`src/rtl/high_score_scanner_pkg.sv`:
```
// Shared constants, score type and scanner state encoding for the high-score read path.
// Optional index tracking is enabled with HIGH_SCORE_INDEX_EN.
package high_score_scanner_pkg;

  localparam int unsigned SCORE_W      = 11;
  localparam int unsigned SCORE_DEPTH  = 32;
  localparam int unsigned SCORE_ADDR_W = 5;

  typedef logic [SCORE_W-1:0] score_t;

  typedef enum logic [1:0] {
    IDLE    = 2'd0,
    ISSUE   = 2'd1,
    DRAIN   = 2'd2,
    PUBLISH = 2'd3
  } scan_state_t;

endpackage

```
`src/rtl/high_score_scanner_top3_insert.sv`:
```
// Registered top-3 insertion sorter; strict-greater compares keep earlier entries on ties.
// With HIGH_SCORE_INDEX_EN the source index of each slot shifts alongside its value.
module top3_insert #(
  parameter int unsigned SCORE_W = high_score_scanner_pkg::SCORE_W
`ifdef HIGH_SCORE_INDEX_EN
  , parameter int unsigned ADDR_W = high_score_scanner_pkg::SCORE_ADDR_W
`endif
) (
  input  logic               clk,
  input  logic               reset,
  input  logic               clear,
  input  logic               in_valid,
  input  logic [SCORE_W-1:0] in_value,
`ifdef HIGH_SCORE_INDEX_EN
  input  logic [ADDR_W-1:0]  in_index,
  output logic [ADDR_W-1:0]  wi0,
  output logic [ADDR_W-1:0]  wi1,
  output logic [ADDR_W-1:0]  wi2,
`endif
  output logic [SCORE_W-1:0] w0,
  output logic [SCORE_W-1:0] w1,
  output logic [SCORE_W-1:0] w2
);
  import high_score_scanner_pkg::*;

  logic beat0;
  logic beat1;
  logic beat2;

  assign beat0 = in_value > w0;
  assign beat1 = in_value > w1;
  assign beat2 = in_value > w2;

  always_ff @(posedge clk) begin
    if (!reset || clear) begin
      w0 <= '0;
      w1 <= '0;
      w2 <= '0;
    end else if (in_valid) begin
      if (beat0) begin
        w2 <= w1;
        w1 <= w0;
        w0 <= in_value;
      end else if (beat1) begin
        w2 <= w1;
        w1 <= in_value;
      end else if (beat2) begin
        w2 <= in_value;
      end
    end
  end

`ifdef HIGH_SCORE_INDEX_EN
  // Index slots follow exactly the same shift decisions as the value slots.
  always_ff @(posedge clk) begin
    if (!reset || clear) begin
      wi0 <= '0;
      wi1 <= '0;
      wi2 <= '0;
    end else if (in_valid) begin
      if (beat0) begin
        wi2 <= wi1;
        wi1 <= wi0;
        wi0 <= in_index;
      end else if (beat1) begin
        wi2 <= wi1;
        wi1 <= in_index;
      end else if (beat2) begin
        wi2 <= in_index;
      end
    end
  end
`endif

endmodule

```
`src/rtl/high_score_scanner.sv`:
```
// Walks the score RAM read port, sorts returns through top3_insert and publishes the top 3.
// Define HIGH_SCORE_INDEX_EN to also publish the RAM address of each top score.
module high_score_scanner #(
  parameter int unsigned DEPTH      = high_score_scanner_pkg::SCORE_DEPTH,
  parameter int unsigned ADDR_W     = high_score_scanner_pkg::SCORE_ADDR_W,
  parameter int unsigned SCORE_W    = high_score_scanner_pkg::SCORE_W,
  parameter int unsigned RD_LATENCY = 1
) (
  input  logic               clk,
  input  logic               reset,
  input  logic               start,
  output logic               rd_en,
  output logic [ADDR_W-1:0]  rd_addr,
  input  logic [SCORE_W-1:0] rd_data,
  output logic               busy,
  output logic               done,
  output logic [SCORE_W-1:0] top0,
  output logic [SCORE_W-1:0] top1,
  output logic [SCORE_W-1:0] top2
`ifdef HIGH_SCORE_INDEX_EN
  ,
  output logic [ADDR_W-1:0]  idx0,
  output logic [ADDR_W-1:0]  idx1,
  output logic [ADDR_W-1:0]  idx2
`endif
);
  import high_score_scanner_pkg::*;

  localparam logic [RD_LATENCY-1:0] TAP_BIT = RD_LATENCY'(1) << (RD_LATENCY - 1);

  scan_state_t              state;
  logic [RD_LATENCY-1:0]    validPipe;
  logic                     clearW;
  logic                     consume;
  logic                     lastAddr;
  logic                     drained;
  logic [SCORE_W-1:0]       w0;
  logic [SCORE_W-1:0]       w1;
  logic [SCORE_W-1:0]       w2;

  assign clearW   = (state == IDLE) && start;
  assign consume  = validPipe[RD_LATENCY-1];
  assign lastAddr = rd_addr == ADDR_W'(DEPTH - 1);
  // Only the return leaving the pipe this edge may still be outstanding.
  assign drained  = (validPipe & ~TAP_BIT) == '0;

`ifdef HIGH_SCORE_INDEX_EN
  logic [ADDR_W-1:0] capIdx;
  logic [ADDR_W-1:0] wi0;
  logic [ADDR_W-1:0] wi1;
  logic [ADDR_W-1:0] wi2;

  // Returns arrive in address order, so a counter of consumed beats is the source address.
  always_ff @(posedge clk) begin
    if (!reset || clearW) begin
      capIdx <= '0;
    end else if (consume) begin
      capIdx <= capIdx + ADDR_W'(1);
    end
  end

  always_ff @(posedge clk) begin
    if (!reset) begin
      idx0 <= '0;
      idx1 <= '0;
      idx2 <= '0;
    end else if (state == PUBLISH) begin
      idx0 <= wi0;
      idx1 <= wi1;
      idx2 <= wi2;
    end
  end
`endif

  top3_insert #(
    .SCORE_W (SCORE_W)
`ifdef HIGH_SCORE_INDEX_EN
    , .ADDR_W (ADDR_W)
`endif
  ) u_sort (
    .clk      (clk),
    .reset    (reset),
    .clear    (clearW),
    .in_valid (consume),
    .in_value (rd_data),
`ifdef HIGH_SCORE_INDEX_EN
    .in_index (capIdx),
    .wi0      (wi0),
    .wi1      (wi1),
    .wi2      (wi2),
`endif
    .w0       (w0),
    .w1       (w1),
    .w2       (w2)
  );

  // Scan sequencer: issue every address, drain in-flight reads, publish.
  always_ff @(posedge clk) begin
    if (!reset) begin
      state     <= IDLE;
      rd_en     <= 1'b0;
      rd_addr   <= '0;
      busy      <= 1'b0;
      done      <= 1'b0;
      top0      <= '0;
      top1      <= '0;
      top2      <= '0;
      validPipe <= '0;
    end else begin
      validPipe <= (validPipe << 1) | RD_LATENCY'(rd_en);
      done      <= 1'b0;
      case (state)
        IDLE: begin
          if (start) begin
            state   <= ISSUE;
            rd_en   <= 1'b1;
            rd_addr <= '0;
            busy    <= 1'b1;
          end else begin
            busy    <= 1'b0;
          end
        end
        ISSUE: begin
          if (lastAddr) begin
            state <= DRAIN;
            rd_en <= 1'b0;
          end else begin
            rd_addr <= rd_addr + ADDR_W'(1);
          end
        end
        DRAIN: begin
          if (drained) begin
            state <= PUBLISH;
          end
        end
        PUBLISH: begin
          state <= IDLE;
          done  <= 1'b1;
          top0  <= w0;
          top1  <= w1;
          top2  <= w2;
        end
        default: state <= IDLE;
      endcase
    end
  end

endmodule

```
`config.mk`:
```
export PLATFORM = asap7
export DESIGN_NAME = high_score_scanner
export DESIGN_NICKNAME = d
export VERILOG_FILES = /design/src/rtl/high_score_scanner_pkg.sv /design/src/rtl/high_score_scanner_top3_insert.sv /design/src/rtl/high_score_scanner.sv
export SDC_FILE = /design/constraint.sdc
export NUM_CORES = 1
export LEC_CHECK = 0
export ABC_AREA = 1
export BUFFER_PORTS_ARGS = -buffer_cell BUFx4_ASAP7_75t_R
export CAP_MARGIN = 25
export CORE_MARGIN = 1.5
export CORE_UTILIZATION = 44
export CORNER = TC
export DETAILED_ROUTE_END_ITERATION = 8
export GPL_TIMING_DRIVEN = 0
export PLACE_DENSITY = 0.7
export SYNTH_ARGS = -nofsm -noshare
export SYNTH_HDL_FRONTEND = slang
export SYNTH_SLANG_ARGS = --single-unit
```
`constraint.sdc`:
```
# times in ps, capacitances in fF
create_clock -name clk -period 676 [get_ports clk]
set_clock_uncertainty 15 [all_clocks]
set_input_delay 67.6 -clock clk [delete_from_list [all_inputs] [get_ports clk]]
set_output_delay 67.6 -clock clk [all_outputs]
set_load 1 [all_outputs]
```
==> results of run 1 <==
==> routing by layer <==
| metal | track usage (%) | wire length [microns] | vias to the layer above |
|---|---|---|---|
| M5 | 1.64 | 37 | 2 |
| M1 | - | - | 1960 |
| M2 | 15.2 | 558 | 2604 |
| M6 | 0 | 0 | 0 |
| M3 | 15.1 | 715 | 189 |
| M4 | 2.14 | 92 | 50 |
| M7 | 0 | 0 | - |
==> Yosys cell counts (3+ instances only) <==
| library cell | count | area [sq um] |
|---|---|---|
| OAI21x1 | 48 | 5.60 |
| NOR2x1 | 49 | 4.29 |
| BUFx3 | 10 | 0.875 |
| INVx1 | 116 | 5.07 |
| AOI21x1 | 40 | 4.67 |
| NAND2x1 | 61 | 5.34 |
| BUFx2 | 15 | 1.09 |
| NOR2x2 | 22 | 3.21 |
| OA211x2 | 4 | 0.467 |
| XNOR2x2 | 16 | 2.57 |
| AOI22x1 | 4 | 0.583 |
| AND2x2 | 11 | 0.962 |
| AO21x1 | 27 | 2.36 |
| AO22x1 | 33 | 4.33 |
| MAJx2 | 3 | 0.394 |
| BUFx6f | 4 | 0.583 |
| AOI211x1 | 3 | 0.525 |
| OA21x2 | 3 | 0.306 |
| NAND3x1 | 6 | 0.962 |
| DFFHQNx1 | 77 | 22.5 |
| AND3x1 | 6 | 0.525 |
| NAND2x2 | 3 | 0.437 |
| XOR2x2 | 12 | 1.92 |
==> critical path, stage by stage (launching register included) <==
cell,delay [ps]
DFFHQNx1,76
XOR2x2,46
NAND2x1,14
NOR2x1,29
AOI21x1,18
AOI21x1,28
OAI21x1,23
NAND2x1,21
BUFx2,43
OAI21x1,21
NOR2x2,12
==> power by group through the flow <==
stage / combinational, mW / sequential, mW / clock, mW
2_1_floorplan: 0.0768 / 0.154 / 0
3_3_place_gp: 0.0870 / 0.155 / 0
3_5_place_dp: 0.0881 / 0.155 / 0
4_1_cts: 0.0883 / 0.149 / 0.118
5_1_grt: 0.0921 / 0.150 / 0.122
6_report: 0.0879 / 0.149 / 0.118
==> sequential cells by signal, summed over array words and instances, names as in the netlist <==
name,count
u_sort.w1,11
top0,11
top1,11
state,2
rd_addr,5
busy,1
u_sort.w2,11
consume,1
top2,11
rd_en,1
done,1
u_sort.w0,11
==> cell families (layout without fill, tap and decap cells) <==
| logic type | count (synthesis) | in the layout | share of synthesized area (%) |
|---|---|---|---|
| xor gates and xnor gates | 29 | 29 | 6.50 |
| DFF | 77 | 77 | 31.3 |
| buffers and inverters | 149 | 210 | 11.6 |
| AOI/OAI and AO/OA | 166 | 166 | 27.1 |
| and+or+nand+nor | 163 | 163 | 23.0 |
| adders and majority gates | 3 | 3 | 0.548 |
==> through the flow <==
step	power [mW]	utilization (%)
after floorplan	0.231	-
after global routing	0.364	51.5
after CTS	0.356	51.5
after detailed placement	0.243	50.0
after global placement	0.242	50.0
final	0.355	51.5
==> layout make-up <==
type,instances,area [sq um]
Multi-Input combinational cell,361,41.0
Inverter,117,5.13
Buffer,32,3.19
Clock inverter,2,0.175
Tap cell,92,2.68
Sequential cell,77,22.5
Clock buffer,14,2.27
Fill cell,826,76.8
Timing Repair Buffer,45,4.59
==> path summary, 6_finish.rpt <==
| path | from | to | cells past startpoint |
|---|---|---|---|
| worst max register to register | u_sort.w1[10] | u_sort.w2[6] | 10 |
| worst min register to register | rd_en | consume | 1 |
| worst max-delay path | u_sort.w1[10] | u_sort.w2[6] | 10 |
| worst min-delay path | rd_data[9] | u_sort.w1[9] | 3 |
==> impl_metrics.ini, run 1 <==
[status]
status = finished clean

[clock_tree]
path_clk_slew_ps = 25
cts_hold_buf = 0
htree_levels = 3
cts_root_buf = BUFx4
ctsResizeCount = 0
clock_latency_ps = 65
cts_buffers = 9
clock_path_buffers = 2
cts_tree = built
postCtsSetupBuffers = 0
clock-sinks = 77

[synth]
netlist_instances = 587
syn_nets = 601
ys_ff_latch = 77
yosysWarnings = 1
synth_seq_area_share_pct = 31.3
synth_area_per_cell_sq_um = 0.122
synth_ff_type = DFFHQNx1
synth_area_sq_um = 71.8
ys_types = 34
async_flop_share_pct = 0

[routing]
via_count = 4805
drtPass1Iterations = 4
antenna_left = 0
route.detailed.drc = 0
drt_iter0_drc = 82
via_per_inst = 6.49
wl_microns = 1410
routedWlPerCell_microns = 1.90

[worst_setup_path]
critical_path_class = flip-flop to flip-flop
cp_max_fo = 10
required_ps = 713
rrSetupSlack_ps = 313
start_kind = flip-flop
cp.arrival_ps = 399
cp-end-kind = flip-flop

[pwr]
power_frac_seq_pct = 42.0
cell_internal_pwr_mw = 0.246
vdd_drop_max_mv = 1.29
p_clk_share_pct = 33.2
leakage_nw = 72.5
switching_share_pct = 30.5
pwr-share-comb_pct = 24.8
p_sw_mw = 0.108
power.density_mw_per_mm2 = 4350

[global_route]
grt_overflow_total = 0
grt_start_max_net_pins = 14
grt_pass1_vias = 4622
grt_pass1_wl_microns = 2240
grt_use_total_pct = 7.09

[placement]
placed_cell_area_sq_um = 79.1
pre_cts_ws_ps = 275
dpl.hpwl_microns = 1200
place.gp.congestion = 0.540
io_buffers = 45
dp.cells = 724

[timing]
setup-violations-final = 0
drv_slew = 0
setup_slack_ps = 313
relSlewSlack_pct = 79.0
fin_hold_ws_ps = 16.6
rsz0062_at_grt = false
fmax_ghz = 2.76
finalHoldViolations = 0
fin_crit_ps = 363
tightestPinTransition_ps = 67.3
setup_tns_ps = 0
period_share_pct = 53.6

[floorplanning]
io_pins = 55
fp.dieArea_sq_um = 249
rows = 46
die_h_microns = 15.8
die_w_microns = 15.8
fp.coreArea_sq_um = 158
start_util_pct = 45.4

[finish]
syn_to_final_growth_pct = 13.5
layout_commonest_cell = INVx1
drive_above_1_share_pct = 26.2
final_area_sq_um = 81.5
mostFrequentLayoutCells = INVx1 (116), DFFHQNx1 (77), NAND2x1 (61)
diodes = 0
fin_cells = 740
finalNetCount = 657

[hold_path]
hold_class = primary input to flip-flop

[job]
drv_cap = 0
(Power assumes the default switching activity.)
==> inputs of run 2 (changes only) <==
--- a/config.mk
+++ b/config.mk
@@ -5,7 +5,7 @@
 export SDC_FILE = /design/constraint.sdc
 export NUM_CORES = 1
 export LEC_CHECK = 0
-export ABC_AREA = 1
+export ABC_AREA = 0
 export BUFFER_PORTS_ARGS = -buffer_cell BUFx4_ASAP7_75t_R
 export CAP_MARGIN = 25
 export CORE_MARGIN = 1.5
@@ -13,7 +13,7 @@
 export CORNER = TC
 export DETAILED_ROUTE_END_ITERATION = 8
 export GPL_TIMING_DRIVEN = 0
-export PLACE_DENSITY = 0.7
+export PLACE_DENSITY = 0.73
 export SYNTH_ARGS = -nofsm -noshare
 export SYNTH_HDL_FRONTEND = slang
 export SYNTH_SLANG_ARGS = --single-unit
==> constraint.sdc (replaced) <==
# times in ps, capacitances in fF
create_clock -name clk -period 305 [get_ports clk]
set_clock_uncertainty 15 [all_clocks]
set_input_delay 30.5 -clock clk [delete_from_list [all_inputs] [get_ports clk]]
set_output_delay 30.5 -clock clk [all_outputs]
set_load 1 [all_outputs]
==> run 2 against run 1 <==
  * The run now ends with setup timing unresolved
  * Sequential power is 110% higher
  * Core utilization is 4.9 points higher
  * Cell count shrank 14%
  * Hold slack lost 11 ps
==> impl_metrics.ini, run 2 <==
[status]
status = complete, but fails checks
violations = setup timing

[hold_path]
hold_class = primary input to flip-flop
hold_path_end = u_sort.w0[7]
holdPathStages = 3
holdCritStartpoint = rd_data[7]

[routing]
via_count = 4409
drtPass1Iterations = 4
drt_iter0_drc = 125
wl_m2_microns = 493
via_per_inst = 6.90
antenna_left = 0
routedWlPerCell_microns = 1.95
wl_microns = 1250
route.detailed.drc = 0
dr_wl_m4_microns = 86
route.m3.wl_microns = 640

[global_route]
gr-usage-m3_pct = 15.4
grt_use_m4_pct = 2.45
grt_pass1_wl_microns = 1990
grt_start_max_net_pins = 13
grt_use_m2_pct = 15.4
grt_pass1_vias = 4159
grt_overflow_total = 0
grt_busiest_layer = M2
grt_use_total_pct = 7.23

[pwr]
power.density_mw_per_mm2 = 8960
vdd_drop_max_mv = 3.03
leakage_nw = 73.5

[worst_setup_path]
cp-end-kind = flip-flop
crit_buf_inv = 1
required_ps = 350
cp_slowest_cell = DFFHQNx2
critPathTopFamily = simple AND/OR/NAND/NOR gates
rrSetupSlack_ps = -45
r2r-end = u_sort.w1[10]
cp.arrival_ps = 394
r2r-start = u_sort.w0[9]
crit_chain = XOR2x1 -> AND5x2 -> AND5x2 -> OA31x2 -> AOI21x1 -> BUFx6f -> OR3x1 -> OA211x2
cp_max_fo = 6
cp_slowest_stage_delay_ps = 66
critical_path_class = flip-flop to flip-flop
ff2ff_path_depth = 8
start_kind = flip-flop
cpMostUsedCell = AND5x2

[clock_tree]
clock-sinks = 77
clock_path_buffers = 2
cts_buffers = 9
cts_root_buf = BUFx4
path_clk_slew_ps = 24
cts_tree = built
clock_latency_ps = 64
htree_levels = 3

[finish]
diodes = 0
finalNetCount = 564
layout_commonest_cell = DFFHQNx1
drive_above_1_share_pct = 48.3
mostFrequentLayoutCells = DFFHQNx1 (64), INVx1 (62), BUFx4 (60)
fin_cells = 639
syn_to_final_growth_pct = 24.5

[floorplanning]
die_h_microns = 14.6
rows = 42
die_w_microns = 14.6
fp.coreArea_sq_um = 132
io_pins = 55
start_util_pct = 45.3
fp.dieArea_sq_um = 214

[synth]
synth_area_per_cell_sq_um = 0.136
ys_types = 32
async_flop_share_pct = 0
synth_top_area_share_pct = 37.6
yosysMostFrequentCell = DFFHQNx1
synth_seq_area_share_pct = 37.6
synth_area_sq_um = 59.7
ys_ff_latch = 77
syn_nets = 454
synth_common_cells = DFFHQNx1 (77), INVx1 (62), OAI22x1 (35)
synth_top_cell_by_area = DFFHQNx1
yosysWarnings = 1
yosys-top-cells-area = DFFHQNx1 (38%), OAI22x1 (8.6%), OA211x2 (6.1%)
netlist_instances = 440
synth_ff_type = DFFHQNx1

[timing]
fmax_ghz = 2.86
relSlewSlack_pct = 73.8
tightestPinTransition_ps = 83.9
period_share_pct = 115
rsz0062_at_grt = true
finalHoldViolations = 0
drv_slew = 0
fin_hold_ws_ps = 5.61
fin_crit_ps = 350
setup-violations-final = 33
setup_slack_ps = -44.6

[placement]
place.gp.congestion = 0.576
dpl.hpwl_microns = 910
dp.cells = 575
io_buffers = 51

[job]
drv_cap = 0
## run 2: cell types whose count changed after synthesis, sizes merged, moves of 24 or more
cell / previous run / this run
NOR2: 71 / 15
AOI21: 40 / 4
AO22: 33 / 8
OA21: 3 / 27
OA211: 4 / 31
OAI22: 2 / 35
INV: 117 / 62
NAND2: 64 / 29
OAI21: 48 / 3
## run 2: cell type report
class | instances | area (sq um)
inverter | 62 | 2.71
clock buffer | 15 | 2.03
tap | 84 | 2.45
fill | 673 | 57.4
buffer | 37 | 3.32
timing repair buffer | 99 | 9.42
clock inverter | 1 | 0.0729
sequential | 77 | 22.6
multi-input combinational | 264 | 31.7
## run 2: cell families (layout without fill, tap and decap cells)
logic type | after synthesis | count (layout) | share of synthesized area [%]
compound gates | 151 | 151 | 31.7
fa+ha+maj | 3 | 3 | 0.660
buf+inv | 99 | 214 | 9.82
xor+xnor | 18 | 18 | 4.99
simple gates | 92 | 92 | 15.2
flops | 77 | 77 | 37.6
## run 2: tightest hold or removal path, delay by kind of cell
family          cells  cell delay, ps
buf+inv             2              38
compound gates      1              33
## run 2: repair_timing
action | 4_1_cts | 5_1_grt
gates cloned | 3 | 0
hold buffers | 5 | 2
setup buffers | 32 | 6
pin swaps | 8 | 8
hold endpoints to repair | 11 | 2
resized for setup | 25 | 2
endpoints found under the setup margin | 34 | 34
## run 2: per-stage QoR
step | setup TNS [ps] | utilization (%) | power (mW) | setup slack (ps) | area [sq um]
final | -1266 | 56.4 | 0.666 | -44.6 | 74.3
after global routing | -1439 | 56.4 | 0.681 | -50.5 | 74.3
after CTS | -1138 | 55.8 | 0.663 | -41.2 | 73.5
after detailed placement | -1872 | 51.2 | 0.432 | -63.3 | 67.4
after global placement | -1791 | 51.2 | 0.431 | -61.6 | 67.4
after floorplan | -1206 | - | 0.415 | -43.5 | 59.7
## run 2: routing by layer
layer	vias to the layer above	share of wire, %
M6	0	0
M1	1750	-
M7	-	0
M3	229	51
M5	0	2.3
M2	2388	39
M4	42	6.9
## run 2: how the worst max path moves through the flow
stage | startpoint | end | slack [ps] | depth (start not counted)
final | u_sort.w0[9] | u_sort.w1[10] | -45 | 8
after global routing | u_sort.w0[9] | u_sort.w1[6] | -50 | 8
after CTS | u_sort.w0[8] | u_sort.w2[1] | -41 | 8
after detailed placement | u_sort.w0[9] | u_sort.w2[1] | -63 | 8
after global placement | u_sort.w0[9] | u_sort.w1[10] | -62 | 8
after floorplan | u_sort.w0[9] | u_sort.w1[10] | -43 | 8
## run 2: report_power, final
group          internal (mW)  switching, mW  total [mW]
clock network          0.126          0.103       0.230
logic                 0.0620         0.0585       0.121
registers              0.308        0.00795       0.316
==> inputs of run 3 (changes only) <==
--- a/config.mk
+++ b/config.mk
@@ -16,4 +16,6 @@
 export PLACE_DENSITY = 0.73
 export SYNTH_ARGS = -nofsm -noshare
 export SYNTH_HDL_FRONTEND = slang
+export SYNTH_HIERARCHICAL = 1
+export SYNTH_MINIMUM_KEEP_SIZE = 0
 export SYNTH_SLANG_ARGS = --single-unit
==> run 3 against run 2 <==
  * The flow still finishes with violations (setup timing)
  * Register-to-register slack got worse by 13 ps
  * Global-route usage increased by 0.69 points
  * Clock power increased by 8.7%
==> impl_metrics.ini, run 3 <==
[clock_tree]
path_clk_slew_ps = 25
clock_path_buffers = 2
htree_levels = 3
cts_tree = built
clock_latency_ps = 65
cts_root_buf = BUFx4
cts_buffers = 9
clock-sinks = 77

[pwr]
leakage_nw = 82.6
power.density_mw_per_mm2 = 9970
p_total_mw = 0.801
vdd_drop_max_mv = 2.61

[timing]
finalHoldViolations = 0
fmax_ghz = 2.75
tightestPinTransition_ps = 79.1
relSlewSlack_pct = 75.3
fin_hold_ws_ps = 2.96
rsz0062_at_grt = true
setup_slack_ps = -58.0
setup-violations-final = 33
drv_slew = 0
period_share_pct = 119
setup_tns_ps = -1687
fin_crit_ps = 363

[synth]
yosysMostFrequentCell = INVx1
synth_top_area_share_pct = 33.7
synth_common_cells = INVx1 (82), DFFHQNx1 (77), OA211x2 (65)
syn_nets = 532
synth_top_cell_by_area = DFFHQNx1
yosys-top-cells-area = DFFHQNx1 (34%), OA211x2 (11%), OR3x1 (6.2%)
synth_area_sq_um = 66.7
ys_types = 42
synth_ff_type = DFFHQNx1
synth_area_per_cell_sq_um = 0.129
netlist_instances = 518
ys_ff_latch = 77
yosysWarnings = 33
synth_seq_area_share_pct = 33.7
async_flop_share_pct = 0

[routing]
route.detailed.drc = 0
via_per_inst = 7.30
via_count = 5109
wl_m2_microns = 579
wl_microns = 1490
route.m3.wl_microns = 735
antenna_left = 0
drt_iter0_drc = 86
drtPass1Iterations = 4
maxUsedRoutingLayer = M5
routedWlPerCell_microns = 2.13
dr_wl_m4_microns = 133

[worst_setup_path]
required_ps = 350
cp.arrival_ps = 408
critical_path_class = flip-flop to flip-flop
cp-end-kind = flip-flop
start_kind = flip-flop
cp_max_fo = 5

[finish]
fin_util_pct = 54.0
drive_above_1_share_pct = 46.1
fin_cells = 700
finalNetCount = 620
mostFrequentLayoutCells = INVx1 (82), DFFHQNx1 (77), OA211x2 (65)
syn_to_final_growth_pct = 20.5
diodes = 0
layout_commonest_cell = INVx1
final_area_sq_um = 80.4

[global_route]
grt_start_max_net_pins = 13
grt_pass1_vias = 4690
grt_overflow_total = 0
grt_use_total_pct = 7.92
grt_pass1_wl_microns = 2350

[floorplanning]
fp.dieArea_sq_um = 234
fp.coreArea_sq_um = 149
io_pins = 55
start_util_pct = 44.8
die_h_microns = 15.3
rows = 45
die_w_microns = 15.3

[status]
status = complete, but fails checks
violations = setup timing

[job]
drv_cap = 0

[placement]
dpl.hpwl_microns = 1120
io_buffers = 47
place.gp.congestion = 0.549
placed_cell_area_sq_um = 74.8
pre_cts_ws_ps = -80.0
dp.cells = 655

[hold_path]
hold_class = primary input to flip-flop
[run 3: final timing paths]
path | from | to | slack [ps] | cells after the start
worst max-delay path | u_sort/w0[0] | u_sort/w2[9] | -58 | 9
worst min register to register | rd_en | consume | 54 | 2
worst min-delay path | rd_data[0] | u_sort/w0[0] | 3 | 3
worst max register to register | u_sort/w0[0] | u_sort/w2[9] | -58 | 9
[run 3: layout make-up]
type | count | area, sq um
Fill cell | 735 | 68.6
Multi-Input combinational cell | 313 | 36.6
Sequential cell | 77 | 22.5
Timing Repair Buffer | 78 | 7.90
Buffer | 43 | 4.83
Inverter | 84 | 3.73
Tap cell | 90 | 2.62
Clock buffer | 15 | 2.29
[run 3: cells by family after synthesis]
| logic type | share of synthesized area (%) |
|---|---|
| fa+ha+maj | 0.393 |
| flops | 33.7 |
| xor+xnor | 5.57 |
| simple gates | 17.7 |
| buf+inv | 11.7 |
| compound gates | 30.9 |
[run 3: worst max-delay path, cell delays in order, from the launching register on]
cell	delay, ps
DFFHQNx1	69
XNOR2x2	41
OR4x1	38
OR4x1	41
BUFx6f	23
NAND2x2	12
OAI21x1	25
BUFx6f	28
OR3x1	28
OA211x2	35
[run 3: routing by layer]
layer	global-route usage, %	vias up
M7	0	-
M6	0	0
M5	2.32	0
M4	1.84	53
M3	15.8	279
M2	18.4	2774
M1	-	2003
[run 3: what timing repair did]
action | CTS | global route
pin swaps | 13 | 10
hold buffers | 7 | 1
setup buffers | 17 | 4
hold endpoints to repair | 13 | 1
cloned | 1 | 1
resized for setup | 9 | 2
endpoints found under the setup margin | 33 | 33
[run 3: power by group]
part	internal [mW]	total (mW)	switching (mW)
combinational	0.111	0.213	0.101
sequential	0.325	0.339	0.0137
clock	0.146	0.250	0.104
